--- config.mk ---
export PLATFORM = ihp-sg13g2
export DESIGN_NAME = rr_quantum_timer
export DESIGN_NICKNAME = d
export VERILOG_FILES = /design/src/rtl/rr_quantum_timer_pkg.sv /design/src/rtl/rr_sat_counter8.sv /design/src/rtl/rr_quantum_timer.sv
export SDC_FILE = /design/constraint.sdc
export NUM_CORES = 1
export LEC_CHECK = 0
export ABC_AREA = 1
export BUFFER_PORTS_ARGS = -buffer_cell sg13g2_buf_2
export CAP_MARGIN = 40
export CORE_UTILIZATION = 35
export CTS_CLUSTER_DIAMETER = 30
export DETAILED_ROUTE_END_ITERATION = 8
export PLACE_DENSITY = 0.62
export SLEW_MARGIN = 20
export SYNTH_ARGS = -nofsm -noshare
export SYNTH_HDL_FRONTEND = slang
export SYNTH_SLANG_ARGS = --single-unit
--- constraint.sdc ---
create_clock -name clk -period 1.6 [get_ports clk]
set_input_delay 0.32 -clock clk [delete_from_list [all_inputs] [get_ports clk]]
set_output_delay 0.32 -clock clk [all_outputs]
set_load 0.02 [all_outputs]
--- src/rtl/rr_quantum_timer_pkg.sv ---
// Shared constants for the round-robin quantum timer: FSM state encoding,
// control-stage opcodes and the default slice length.
package rr_quantum_timer_pkg;

    localparam logic [1:0] ST_IDLE    = 2'd0;
    localparam logic [1:0] ST_RUN     = 2'd1;
    localparam logic [1:0] ST_HOLD    = 2'd2;
    localparam logic [1:0] ST_EXPIRED = 2'd3;

    // Opcodes of the upstream environment/control-variables stage that drive atv_temp/block.
    localparam logic [3:0] OP_NOP      = 4'h0;
    localparam logic [3:0] OP_DISPATCH = 4'h1;
    localparam logic [3:0] OP_RR       = 4'h2;
    localparam logic [3:0] OP_INPUT    = 4'h3;
    localparam logic [3:0] OP_KSWAP    = 4'h4;

    localparam int QUANTUM_DEF = 1000;

endpackage

--- src/rtl/rr_sat_counter8.sv ---
// 8-bit event counter that sticks at 255; used to count slice expiries.
module rr_sat_counter8 (
    input  logic       clk,
    input  logic       reset,
    input  logic       i_inc,
    output logic [7:0] o_count
);

    logic [7:0] r_count;

    always_ff @(posedge clk) begin
        if (reset) begin
            r_count <= 8'd0;
        end else if (i_inc && (r_count != 8'hFF)) begin
            r_count <= r_count + 8'd1;
        end
    end

    assign o_count = r_count;

endmodule

--- src/rtl/rr_quantum_timer.sv ---
// Round-robin time-slice timer: counts the running process's quantum and holds
// so_kernel until reset_rr. Optional programmable quantum under RR_QUANTUM_PROG_EN.
//
// state   | meaning
// IDLE    | no slice armed, waiting for atv_temp
// RUN     | slice counting down one per cycle
// HOLD    | slice frozen while an input op is in progress
// EXPIRED | slice used up, so_kernel held until reset_rr
module rr_quantum_timer
    import rr_quantum_timer_pkg::*;
#(
    parameter int CNT_W   = 16,
    parameter int QUANTUM = QUANTUM_DEF
) (
    input  logic             clk,
    input  logic             reset,
    input  logic             reset_rr,
    input  logic             atv_temp,
    input  logic             block,
`ifdef RR_QUANTUM_PROG_EN
    input  logic             q_we,
    input  logic [CNT_W-1:0] q_in,
`endif
    output logic             so_kernel,
    output logic             busy,
    output logic [CNT_W-1:0] time_left,
    output logic [7:0]       preempt_cnt
);

    localparam logic [CNT_W-1:0] Q_CONST = CNT_W'(QUANTUM);

    logic [1:0]       r_state;
    logic [CNT_W-1:0] r_time_left;
    logic             r_so_kernel;
    logic             r_busy;

    logic [1:0]       w_state_nxt;
    logic [CNT_W-1:0] w_time_left_nxt;
    logic             w_expire;
    logic [CNT_W-1:0] w_quantum;
    logic [CNT_W-1:0] w_dec;
    logic             w_at_one;
    logic             w_can_dec;

`ifdef RR_QUANTUM_PROG_EN
    logic [CNT_W-1:0] r_quantum;

    always_ff @(posedge clk) begin
        if (reset) begin
            r_quantum <= Q_CONST;
        end else if (q_we && (q_in != '0)) begin
            r_quantum <= q_in;
        end
    end

    assign w_quantum = r_quantum;
`else
    assign w_quantum = Q_CONST;
`endif

    assign w_dec     = r_time_left - CNT_W'(1);
    assign w_at_one  = (r_time_left == CNT_W'(1));
    assign w_can_dec = (r_time_left != '0);

    // Leaving HOLD consumes the resuming edge as a count, so an N-cycle block adds exactly N cycles.
    always_comb begin
        w_state_nxt     = r_state;
        w_time_left_nxt = r_time_left;
        w_expire        = 1'b0;
        if (reset_rr) begin
            w_state_nxt     = ST_IDLE;
            w_time_left_nxt = '0;
        end else begin
            case (r_state)
                ST_IDLE: begin
                    if (atv_temp) begin
                        w_time_left_nxt = w_quantum;
                        w_state_nxt     = block ? ST_HOLD : ST_RUN;
                    end
                end
                ST_RUN, ST_HOLD: begin
                    if (atv_temp) begin
                        w_time_left_nxt = w_quantum;
                        if (r_state == ST_HOLD) begin
                            w_state_nxt = block ? ST_HOLD : ST_RUN;
                        end
                    end else if (block) begin
                        w_state_nxt = ST_HOLD;
                    end else begin
                        w_state_nxt = ST_RUN;
                        if (w_can_dec) begin
                            w_time_left_nxt = w_dec;
                            if (w_at_one) begin
                                w_state_nxt = ST_EXPIRED;
                                w_expire    = 1'b1;
                            end
                        end
                    end
                end
                ST_EXPIRED: begin
                    w_time_left_nxt = '0;
                end
                default: begin
                    w_state_nxt     = ST_IDLE;
                    w_time_left_nxt = '0;
                end
            endcase
        end
    end

    always_ff @(posedge clk) begin
        if (reset) begin
            r_state     <= ST_IDLE;
            r_time_left <= '0;
            r_so_kernel <= 1'b0;
            r_busy      <= 1'b0;
        end else begin
            r_state     <= w_state_nxt;
            r_time_left <= w_time_left_nxt;
            r_so_kernel <= (w_state_nxt == ST_EXPIRED);
            r_busy      <= (w_state_nxt == ST_RUN) || (w_state_nxt == ST_HOLD);
        end
    end

    rr_sat_counter8 u_preempt_cnt (
        .clk     (clk),
        .reset   (reset),
        .i_inc   (w_expire),
        .o_count (preempt_cnt)
    );

    assign so_kernel = r_so_kernel;
    assign busy      = r_busy;
    assign time_left = r_time_left;

endmodule

==> results of run 1 <==
final timing paths:
kind	start	to	slack, ns
worst max register to register	time_left[1]	time_left[13]	0.16
worst min register to register	u_preempt_cnt.o_count[3]	u_preempt_cnt.o_count[3]	0.31
worst max-delay path	time_left[1]	time_left[13]	0.16
worst min-delay path	reset	u_preempt_cnt.o_count[4]	0.29
placed cells by master, fill, tap and decap left out, drive strengths merged:
cell,n
nand3b,3
nor4,1
dfrbpq,28
a21o,1
or3,1
nor3,4
o21ai,6
and2,2
nor2,41
a21oi,30
nand2b,6
tiehi,28
nor2b,4
nand2,52
a22oi,1
inv,23
buf,44
nand4,2
xor2,1
xnor2,2
nand3,22
logic make-up after synthesis:
logic type,count (synthesis),share of synthesized area [%]
compound gates,38,11.3
simple gates,138,37.2
other cells,1,0.234
buf+inv,28,5.62
xor+xnor,3,1.41
flops,28,44.3
stage by stage:
step / instances / setup slack, ns / utilization [%] / area, um2
global route: 302 / 0.0299 / 43.1 / 3660
global placement: 297 / 0.195 / 42.2 / 3590
floorplan: 263 / 0.403 / - / 3290
finish: 302 / 0.158 / 43.1 / 3660
detailed placement: 297 / 0.144 / 42.2 / 3590
CTS: 302 / 0.128 / 43.1 / 3660
area by class of cell:
cell class | count | area share [%]
Sequential cell | 28 | 37.5
Timing Repair Buffer | 39 | 9.27
Clock buffer | 5 | 1.98
Inverter | 23 | 3.47
Tie cell | 28 | 5.55
Multi-Input combinational cell | 179 | 42.2
critical path: stages, from the launching register on:
cell and delay [ns]:
dfrbpq_1 0.25, nor2_2 0.08, nand3_1 0.19, inv_2 0.09, nand2_2 0.09, nor2_2 0.08, nand2b_2 0.06, nand2_2 0.09
nand2_2 0.13, buf_1 0.15, nand2_1 0.06, a21oi_1 0.06
flip-flops by register name, summed over array words and instances (netlist names):
| register | cells |
|---|---|
| r_state | 2 |
| time_left | 16 |
| busy | 1 |
| u_preempt_cnt.o_count | 8 |
| so_kernel | 1 |
report_power, final:
part | switching [mW] | internal, mW
Clock | 0.152 | 0.116
Combinational | 0.0838 | 0.0408
Sequential | 0.00681 | 0.956
layer usage:
metal / part of all wire, % / track usage, % / vias up
Metal1: - / - / 898
Metal2: 51 / 11.6 / 694
Metal5: 0.83 / 0 / -
Metal3: 46 / 8.75 / 23
Metal4: 1.6 / 0 / 4
==> impl_metrics.json, run 1 <==
{
  "nFillCells": 579,
  "endpoint_kind": "flop",
  "post_cts_resized": 0,
  "dr_wl_metal4_um": 90,
  "maxCapViolCount": 0,
  "holdBufCountCts": 0,
  "clk_path_buf_depth": 2,
  "maxSlewHeadroom_pct": 91.3,
  "numCtsBuffers": 5,
  "fin_nets": 309,
  "max_freq_ghz": 0.693,
  "die_w_um": 129,
  "synth_top_area_share_pct": 44.3,
  "drtIter0Drc": 106,
  "wl_metal2_um": 2960,
  "required_ns": 1.68,
  "hold_path_depth": 2,
  "r2r_cells": 11,
  "seqCellArea_um2": 1370,
  "num_io_pins": 31,
  "total_power_mw": 1.36,
  "fp.dieArea_um2": 16700,
  "setup_tns_ns": 0,
  "ys_top_cells_by_count": "45 x nand2_1, 36 x nor2_1, 30 x a21oi_1, 28 x dfrbpq_1",
  "path_max_fanout": 8,
  "yosysMostFrequentCell": "nand2_1",
  "overflow": 0,
  "path_class": "flop to flop",
  "synthCells": 236,
  "diodes": 0,
  "dp_hpwl_um": 4570,
  "start_util_pct": 36.5,
  "period_needed_ns": 1.44,
  "design.core.area_um2": 8490,
  "grt_max_degree": 9,
  "synth_seq_cells": 28,
  "grtUsageTotal_pct": 5.01,
  "dr.pass1.iters": 4,
  "grt_pass1_wl_um": 9300,
  "wire_per_inst_um": 19.1,
  "synth_cell_types": 27,
  "fin_crit_sh_pct": 90.1,
  "ant_nets": 0,
  "setup_viol_count_final": 0,
  "drv_slew": 0,
  "fp.dieH_um": 129,
  "wirelength_um": 5780,
  "clkTransAtPathRegs_ns": 0.05,
  "synth_area_per_cell_um2": 13.1,
  "seq_area_frac_synth_pct": 44.3,
  "via_per_inst": 5.36,
  "synthTopCellsByArea": "dfrbpq_1 44%, nand2_1 11%, a21oi_1 8.8%, nor2_1 8.4%, nand3_1 6.4%",
  "leakage_nw": 306,
  "vdd_drop_max_uv": 4140,
  "port_buffers": 30,
  "holdWs_ns": 0.295,
  "cts_tree": "done",
  "wl_metal3_um": 2680,
  "drive_above_1_share_pct": 16.6,
  "fp-row-count": 24,
  "clock_sinks": 28,
  "first_global_vias": 1633,
  "taps": 0,
  "syn_area_um2": 3100,
  "gp_congestion": 0.452,
  "yosys_warnings": 1,
  "cts_root_buf": "buf_4",
  "min_path_type": "input pin to flop",
  "syn_to_final_growth_pct": 18.1,
  "yosysTopAreaCell": "dfrbpq_1",
  "synth_ff_type": "dfrbpq_1",
  "final_hold_viol_count": 0,
  "tightest_slew_ns": 0.218,
  "drc": 0,
  "grt_setup_unrepaired": "false",
  "drv_fanout": 0,
  "crit_arrival_ns": 1.52,
  "post-cts-setup-buffers": 0,
  "antenna_found_initial": 0,
  "status": "finished clean",
  "critPathLaunchType": "flop",
  "multi_input_area_um2": 1550,
  "fin_worst_skew_ns": 0.00528,
  "clkLatencyLatePin_ns": 0.20,
  "power_density_nw_per_um2": 371,
  "cts_max_level": 2,
  "vias": 1619
}
Note: power is estimated with default switching activity, not from simulation.
==> inputs of run 2 (changes only) <==
- CELL_PAD_IN_SITES_DETAIL_PLACEMENT: default -> 0
- CELL_PAD_IN_SITES_GLOBAL_PLACEMENT: default -> 1
- PLACE_DENSITY: 0.62 -> 0.76
==> run 2 against run 1 <==
Net effect:
- die area is the same
- highest routed layer is now Metal4
- clock power up 1%
- core utilization increased by 0.11 points
- critical path type unchanged
- critical endpoint unchanged
- sequential cell count is the same
==> impl_metrics.json, run 2 (synthesis gave the netlist of run 1 again) <==
{
  "status": "finished clean",
  "drv_fanout": 0,
  "holdBufCountCts": 0,
  "fin_worst_skew_ns": 0.0109,
  "post-place-ws_ns": 0.166,
  "endpoint_kind": "flop",
  "post-cts-setup-buffers": 0,
  "taps": 0,
  "design.core.area_um2": 8490,
  "grtUsageTotal_pct": 5.22,
  "start_util_pct": 36.5,
  "cts_root_buf": "buf_4",
  "final_hold_viol_count": 0,
  "max_freq_ghz": 0.707,
  "seq_power_share_pct": 70.7,
  "dr_wl_metal4_um": 42,
  "grt_max_degree": 9,
  "slowest_delay_ns": 0.25,
  "die_w_um": 129,
  "path_max_fanout": 8,
  "holdCritStartpoint": "reset",
  "setup_viol_count_final": 0,
  "via_per_inst": 5.24,
  "power_frac_comb_pct": 9.3,
  "fin_area_um2": 3670,
  "fp-row-count": 24,
  "tightest_slew_ns": 0.218,
  "grt_pass1_wl_um": 9640,
  "power.net_switching_uw": 247,
  "fin_crit_sh_pct": 88.4,
  "crit_arrival_ns": 1.49,
  "fp.dieArea_um2": 16700,
  "syn_to_final_growth_pct": 18.4,
  "critPathLaunchType": "flop",
  "worstReg2RegEnd": "time_left[13]",
  "gp_congestion": 0.485,
  "crit_chain": "nor2_2, nand3_1, inv_2, nand2_2, nor2_2, nand2b_2, nand2_2, nand2_2, buf_2, nand2_1, a21oi_1",
  "seqCellArea_um2": 1370,
  "fin_cells": 303,
  "path_class": "flop to flop",
  "r2r_cells": 11,
  "leakage_nw": 306,
  "fp.dieH_um": 129,
  "required_ns": 1.68,
  "wl_metal2_um": 3210,
  "total_power_mw": 1.36,
  "p_int_mw": 1.11,
  "regToRegSetupSlack_ns": 0.19,
  "clock_sinks": 28,
  "nFillCells": 578,
  "setup_tns_ns": 0,
  "port_buffers": 30,
  "vias": 1589,
  "ant_nets": 0,
  "first_global_vias": 1645,
  "cts_tree": "done",
  "cts_max_level": 2,
  "crit_family": "simple AND/OR/NAND/NOR gates",
  "wire_per_inst_um": 19.4,
  "dr.pass1.iters": 4,
  "layout_common_cells": "45 x nand2_1, 36 x nor2_1, 32 x buf_2",
  "antenna_found_initial": 0,
  "layout_commonest_cell": "nand2_1",
  "power_density_nw_per_um2": 371,
  "drv_slew": 0,
  "worstReg2RegStart": "time_left[1]",
  "wl_metal3_um": 2630,
  "min_path_type": "input pin to flop",
  "num_io_pins": 31,
  "dp_hpwl_um": 4710,
  "holdWs_ns": 0.309,
  "fin_nets": 310,
  "utilization_pct": 43.2,
  "drtIter0Drc": 66,
  "post_cts_resized": 0,
  "vdd_drop_max_uv": 2950,
  "drive_above_1_share_pct": 16.8,
  "hold_path_depth": 2,
  "critical_path_buf_inv_count": 2,
  "clkLatencyLatePin_ns": 0.20,
  "place_inst": 298,
  "grt_setup_unrepaired": "false",
  "wirelength_um": 5880,
  "overflow": 0,
  "critPathMostFrequentCell": "nand2_2",
  "numCtsBuffers": 5,
  "maxSlewHeadroom_pct": 91.3,
  "maxCapViolCount": 0,
  "sw_frac_of_total_pct": 18.2,
  "multi_input_area_um2": 1550,
  "drc": 0,
  "min_to": "u_preempt_cnt.o_count[4]",
  "cp_slowest_cell": "dfrbpq_1",
  "clk_path_buf_depth": 2,
  "clkTransAtPathRegs_ns": 0.05,
  "postPlaceCellArea_um2": 3590,
  "clockPowerShare_pct": 20.0,
  "diodes": 0,
  "period_needed_ns": 1.41,
  "fin_ws_ns": 0.186,
  "largest_reg_flops": 16
}
==> run 2: changes by cell type in the layout (fill, tap and decap cells not counted), sizes merged <==
| cell | delta |
|---|---|
| buf | +1 |
==> run 2: worst max path at each step <==
stage                                to  depth (start not counted)          from  slack (ns)
after detailed placement  time_left[14]                         11  time_left[1]        0.17
after global placement    time_left[14]                         11  time_left[1]        0.23
after floorplan            time_left[9]                         12  time_left[1]        0.40
after CTS                 time_left[14]                         11  time_left[1]        0.15
final                     time_left[13]                         11  time_left[1]        0.19
after global routing      time_left[13]                         11  time_left[1]        0.02
==> run 2: layout make-up <==
| type | count | share of cell area [%] |
|---|---|---|
| clock buffers | 5 | 1.98 |
| inverters | 23 | 3.46 |
| multi-input cells | 179 | 42.1 |
| flip-flops and latches | 28 | 37.4 |
| tie cells | 28 | 5.54 |
| repair buffers | 40 | 9.50 |
==> run 2: power groups by stage <==
stage	logic (mW)	registers (mW)	clock network (mW)
floorplan	0.0834	0.982	0
CTS	0.126	0.963	0.282
detailed placement	0.126	0.978	0
global route	0.145	0.962	0.312
finish	0.127	0.963	0.272
global placement	0.127	0.977	0
==> run 2: layer usage <==
| metal | share of wire [%] | track usage (%) |
|---|---|---|
| Metal3 | 45 | 8.64 |
| Metal5 | 0 | 0 |
| Metal4 | 0.71 | 0 |
| Metal2 | 55 | 12.7 |
==> run 2: worst reg2reg max path: stages, from the launching register on <==
cell and delay [ns]:
dfrbpq_1 0.25, nor2_2 0.08, nand3_1 0.17, inv_2 0.09
nand2_2 0.09, nor2_2 0.08, nand2b_2 0.06, nand2_2 0.09
nand2_2 0.12, buf_2 0.14, nand2_1 0.06, a21oi_1 0.06
==> inputs of run 3 (changes only) <==
- CORE_ASPECT_RATIO: default -> 0.5
- CTS_BUF_LIST: default -> sg13g2_buf_2
==> run 3 against run 2 <==
Net effect:
- first-iteration DRC count is 3.0% higher
- non-clock buffer count up 2
- die area rose by 2.4%
- sequential power is 0.7% lower
- global-route usage decreased by 0.064 points
- highest routed layer unchanged
- final cell count increased by 0.66%
- clock skew increased by 0.0031 ns
==> impl_metrics.json, run 3 (synthesis gave the netlist of run 1 again) <==
{
  "fin_crit_sh_pct": 86.3,
  "drc": 0,
  "fin_cells": 305,
  "path_max_fanout": 6,
  "fin_nets": 312,
  "path_class": "flop to flop",
  "grtUsageTotal_pct": 5.16,
  "sw_frac_of_total_pct": 18.4,
  "wirelength_um": 5990,
  "p_int_mw": 1.05,
  "cts_tree": "done",
  "drive_above_1_share_pct": 16.4,
  "port_buffers": 30,
  "cp_slowest_cell": "dfrbpq_1",
  "design.core.area_um2": 8510,
  "power.net_switching_uw": 238,
  "syn_to_final_growth_pct": 17.9,
  "antenna_found_initial": 0,
  "die_w_um": 168,
  "clockPowerShare_pct": 16.2,
  "endpoint_kind": "flop",
  "critPathLaunchType": "flop",
  "largest_reg_flops": 16,
  "drv_fanout": 0,
  "max_freq_ghz": 0.725,
  "fin_worst_skew_ns": 0.0140,
  "grt_setup_unrepaired": "false",
  "cts_root_buf": "buf_2",
  "postPlaceCellArea_um2": 3590,
  "drtIter0Drc": 68,
  "dr.pass1.iters": 4,
  "clock_sinks": 28,
  "drv_slew": 0,
  "total_power_mw": 1.29,
  "seq_power_share_pct": 74.0,
  "hold_path_depth": 2,
  "num_io_pins": 31,
  "regToRegSetupSlack_ns": 0.22,
  "leakage_nw": 312,
  "power_density_nw_per_um2": 354,
  "tightest_slew_ns": 0.265,
  "maxCapViolCount": 0,
  "overflow": 0,
  "grt_pass1_wl_um": 10300,
  "taps": 0,
  "power_frac_comb_pct": 9.8,
  "layout_commonest_cell": "nand2_1",
  "diodes": 0,
  "first_global_vias": 1719,
  "ant_nets": 0,
  "numCtsBuffers": 5,
  "layout_common_cells": "45 x nand2_1, 36 x nor2_1, 36 x buf_2",
  "clkLatencyLatePin_ns": 0.22,
  "crit_arrival_ns": 1.48,
  "fp-row-count": 17,
  "clk_path_buf_depth": 2,
  "fp.dieH_um": 102,
  "fin_area_um2": 3650,
  "status": "finished clean",
  "start_util_pct": 36.4,
  "via_per_inst": 5.37,
  "post-place-ws_ns": 0.176,
  "vdd_drop_max_uv": 2000,
  "required_ns": 1.70,
  "vias": 1637,
  "final_hold_viol_count": 0,
  "wire_per_inst_um": 19.6,
  "gp_congestion": 0.483,
  "place_inst": 297,
  "crit_chain": "nor2_1, nand2_1, nor2_2, nand2_1, nand2b_1, nor2_2, nand2_1, nor2b_1, nor2_1, nor2_1",
  "cts_max_level": 2,
  "fin_ws_ns": 0.220,
  "period_needed_ns": 1.38,
  "setup_viol_count_final": 0,
  "dp_hpwl_um": 4700,
  "slowest_delay_ns": 0.24,
  "r2r_cells": 10,
  "grt_max_degree": 9,
  "setup_tns_ns": 0,
  "maxSlewHeadroom_pct": 89.4,
  "clkTransAtPathRegs_ns": 0.09,
  "min_path_type": "input pin to flop",
  "fp.dieArea_um2": 17100,
  "nFillCells": 556
}
run 3: cell types whose count changed in the layout (fill, tap and decap cells not counted), sizes merged:
| cell | previous run | this run |
|---|---|---|
| buf | 45 | 47 |
run 3: power by group through the flow:
| stage | Sequential [mW] | Clock, mW | Combinational [mW] |
|---|---|---|---|
| floorplan | 0.982 | 0 | 0.0834 |
| global placement | 0.978 | 0 | 0.123 |
| detailed placement | 0.978 | 0 | 0.124 |
| CTS | 0.954 | 0.225 | 0.125 |
| global route | 0.952 | 0.251 | 0.146 |
| finish | 0.956 | 0.209 | 0.127 |
run 3: metrics by stage:
step / hold WS (ns) / utilization (%)
detailed placement: 0.294 / 42.1
floorplan: 0.334 / -
finish: 0.286 / 42.9
CTS: 0.268 / 42.6
global placement: 0.290 / 42.1
global route: 0.266 / 42.9
run 3: routing by layer:
layer | up-vias | GRT usage, % | routed length [um]
Metal1 | 897 | - | -
Metal2 | 718 | 12.3 | 3070
Metal3 | 22 | 8.68 | 2760
Metal4 | 0 | 0 | 153
Metal5 | - | 0 | 0
run 3: final cells by class:
| class | instances | area (um2) | share of cell area, % |
|---|---|---|---|
| sequential | 28 | 1370 | 37.5 |
| timing repair buffer | 42 | 361 | 9.88 |
| multi-input combinational | 179 | 1550 | 42.3 |
| tie | 28 | 203 | 5.56 |
| inverter | 23 | 127 | 3.48 |
| clock buffer | 5 | 45.4 | 1.24 |
run 3: what timing repair did:
item                       in CTS  in global routing
setup buffers                   0                  3
hold buffers                    0                  0
setup endpoints to repair       0                 12
hold endpoints to repair        0                  0
gates resized for setup         0                  1
run 3: worst paths after layout:
check | endpoint | startpoint
setup / recovery | u_preempt_cnt.o_count[1] | time_left[4]
setup reg to reg | u_preempt_cnt.o_count[1] | time_left[4]
hold / removal | u_preempt_cnt.o_count[5] | reset
hold reg to reg | u_preempt_cnt.o_count[6] | u_preempt_cnt.o_count[6]
run 3: critical path, delay by kind of cell, from the launching register on:
kind             cells  cell delay, ns
and+or+nand+nor     10            1.03
DFF                  1            0.24
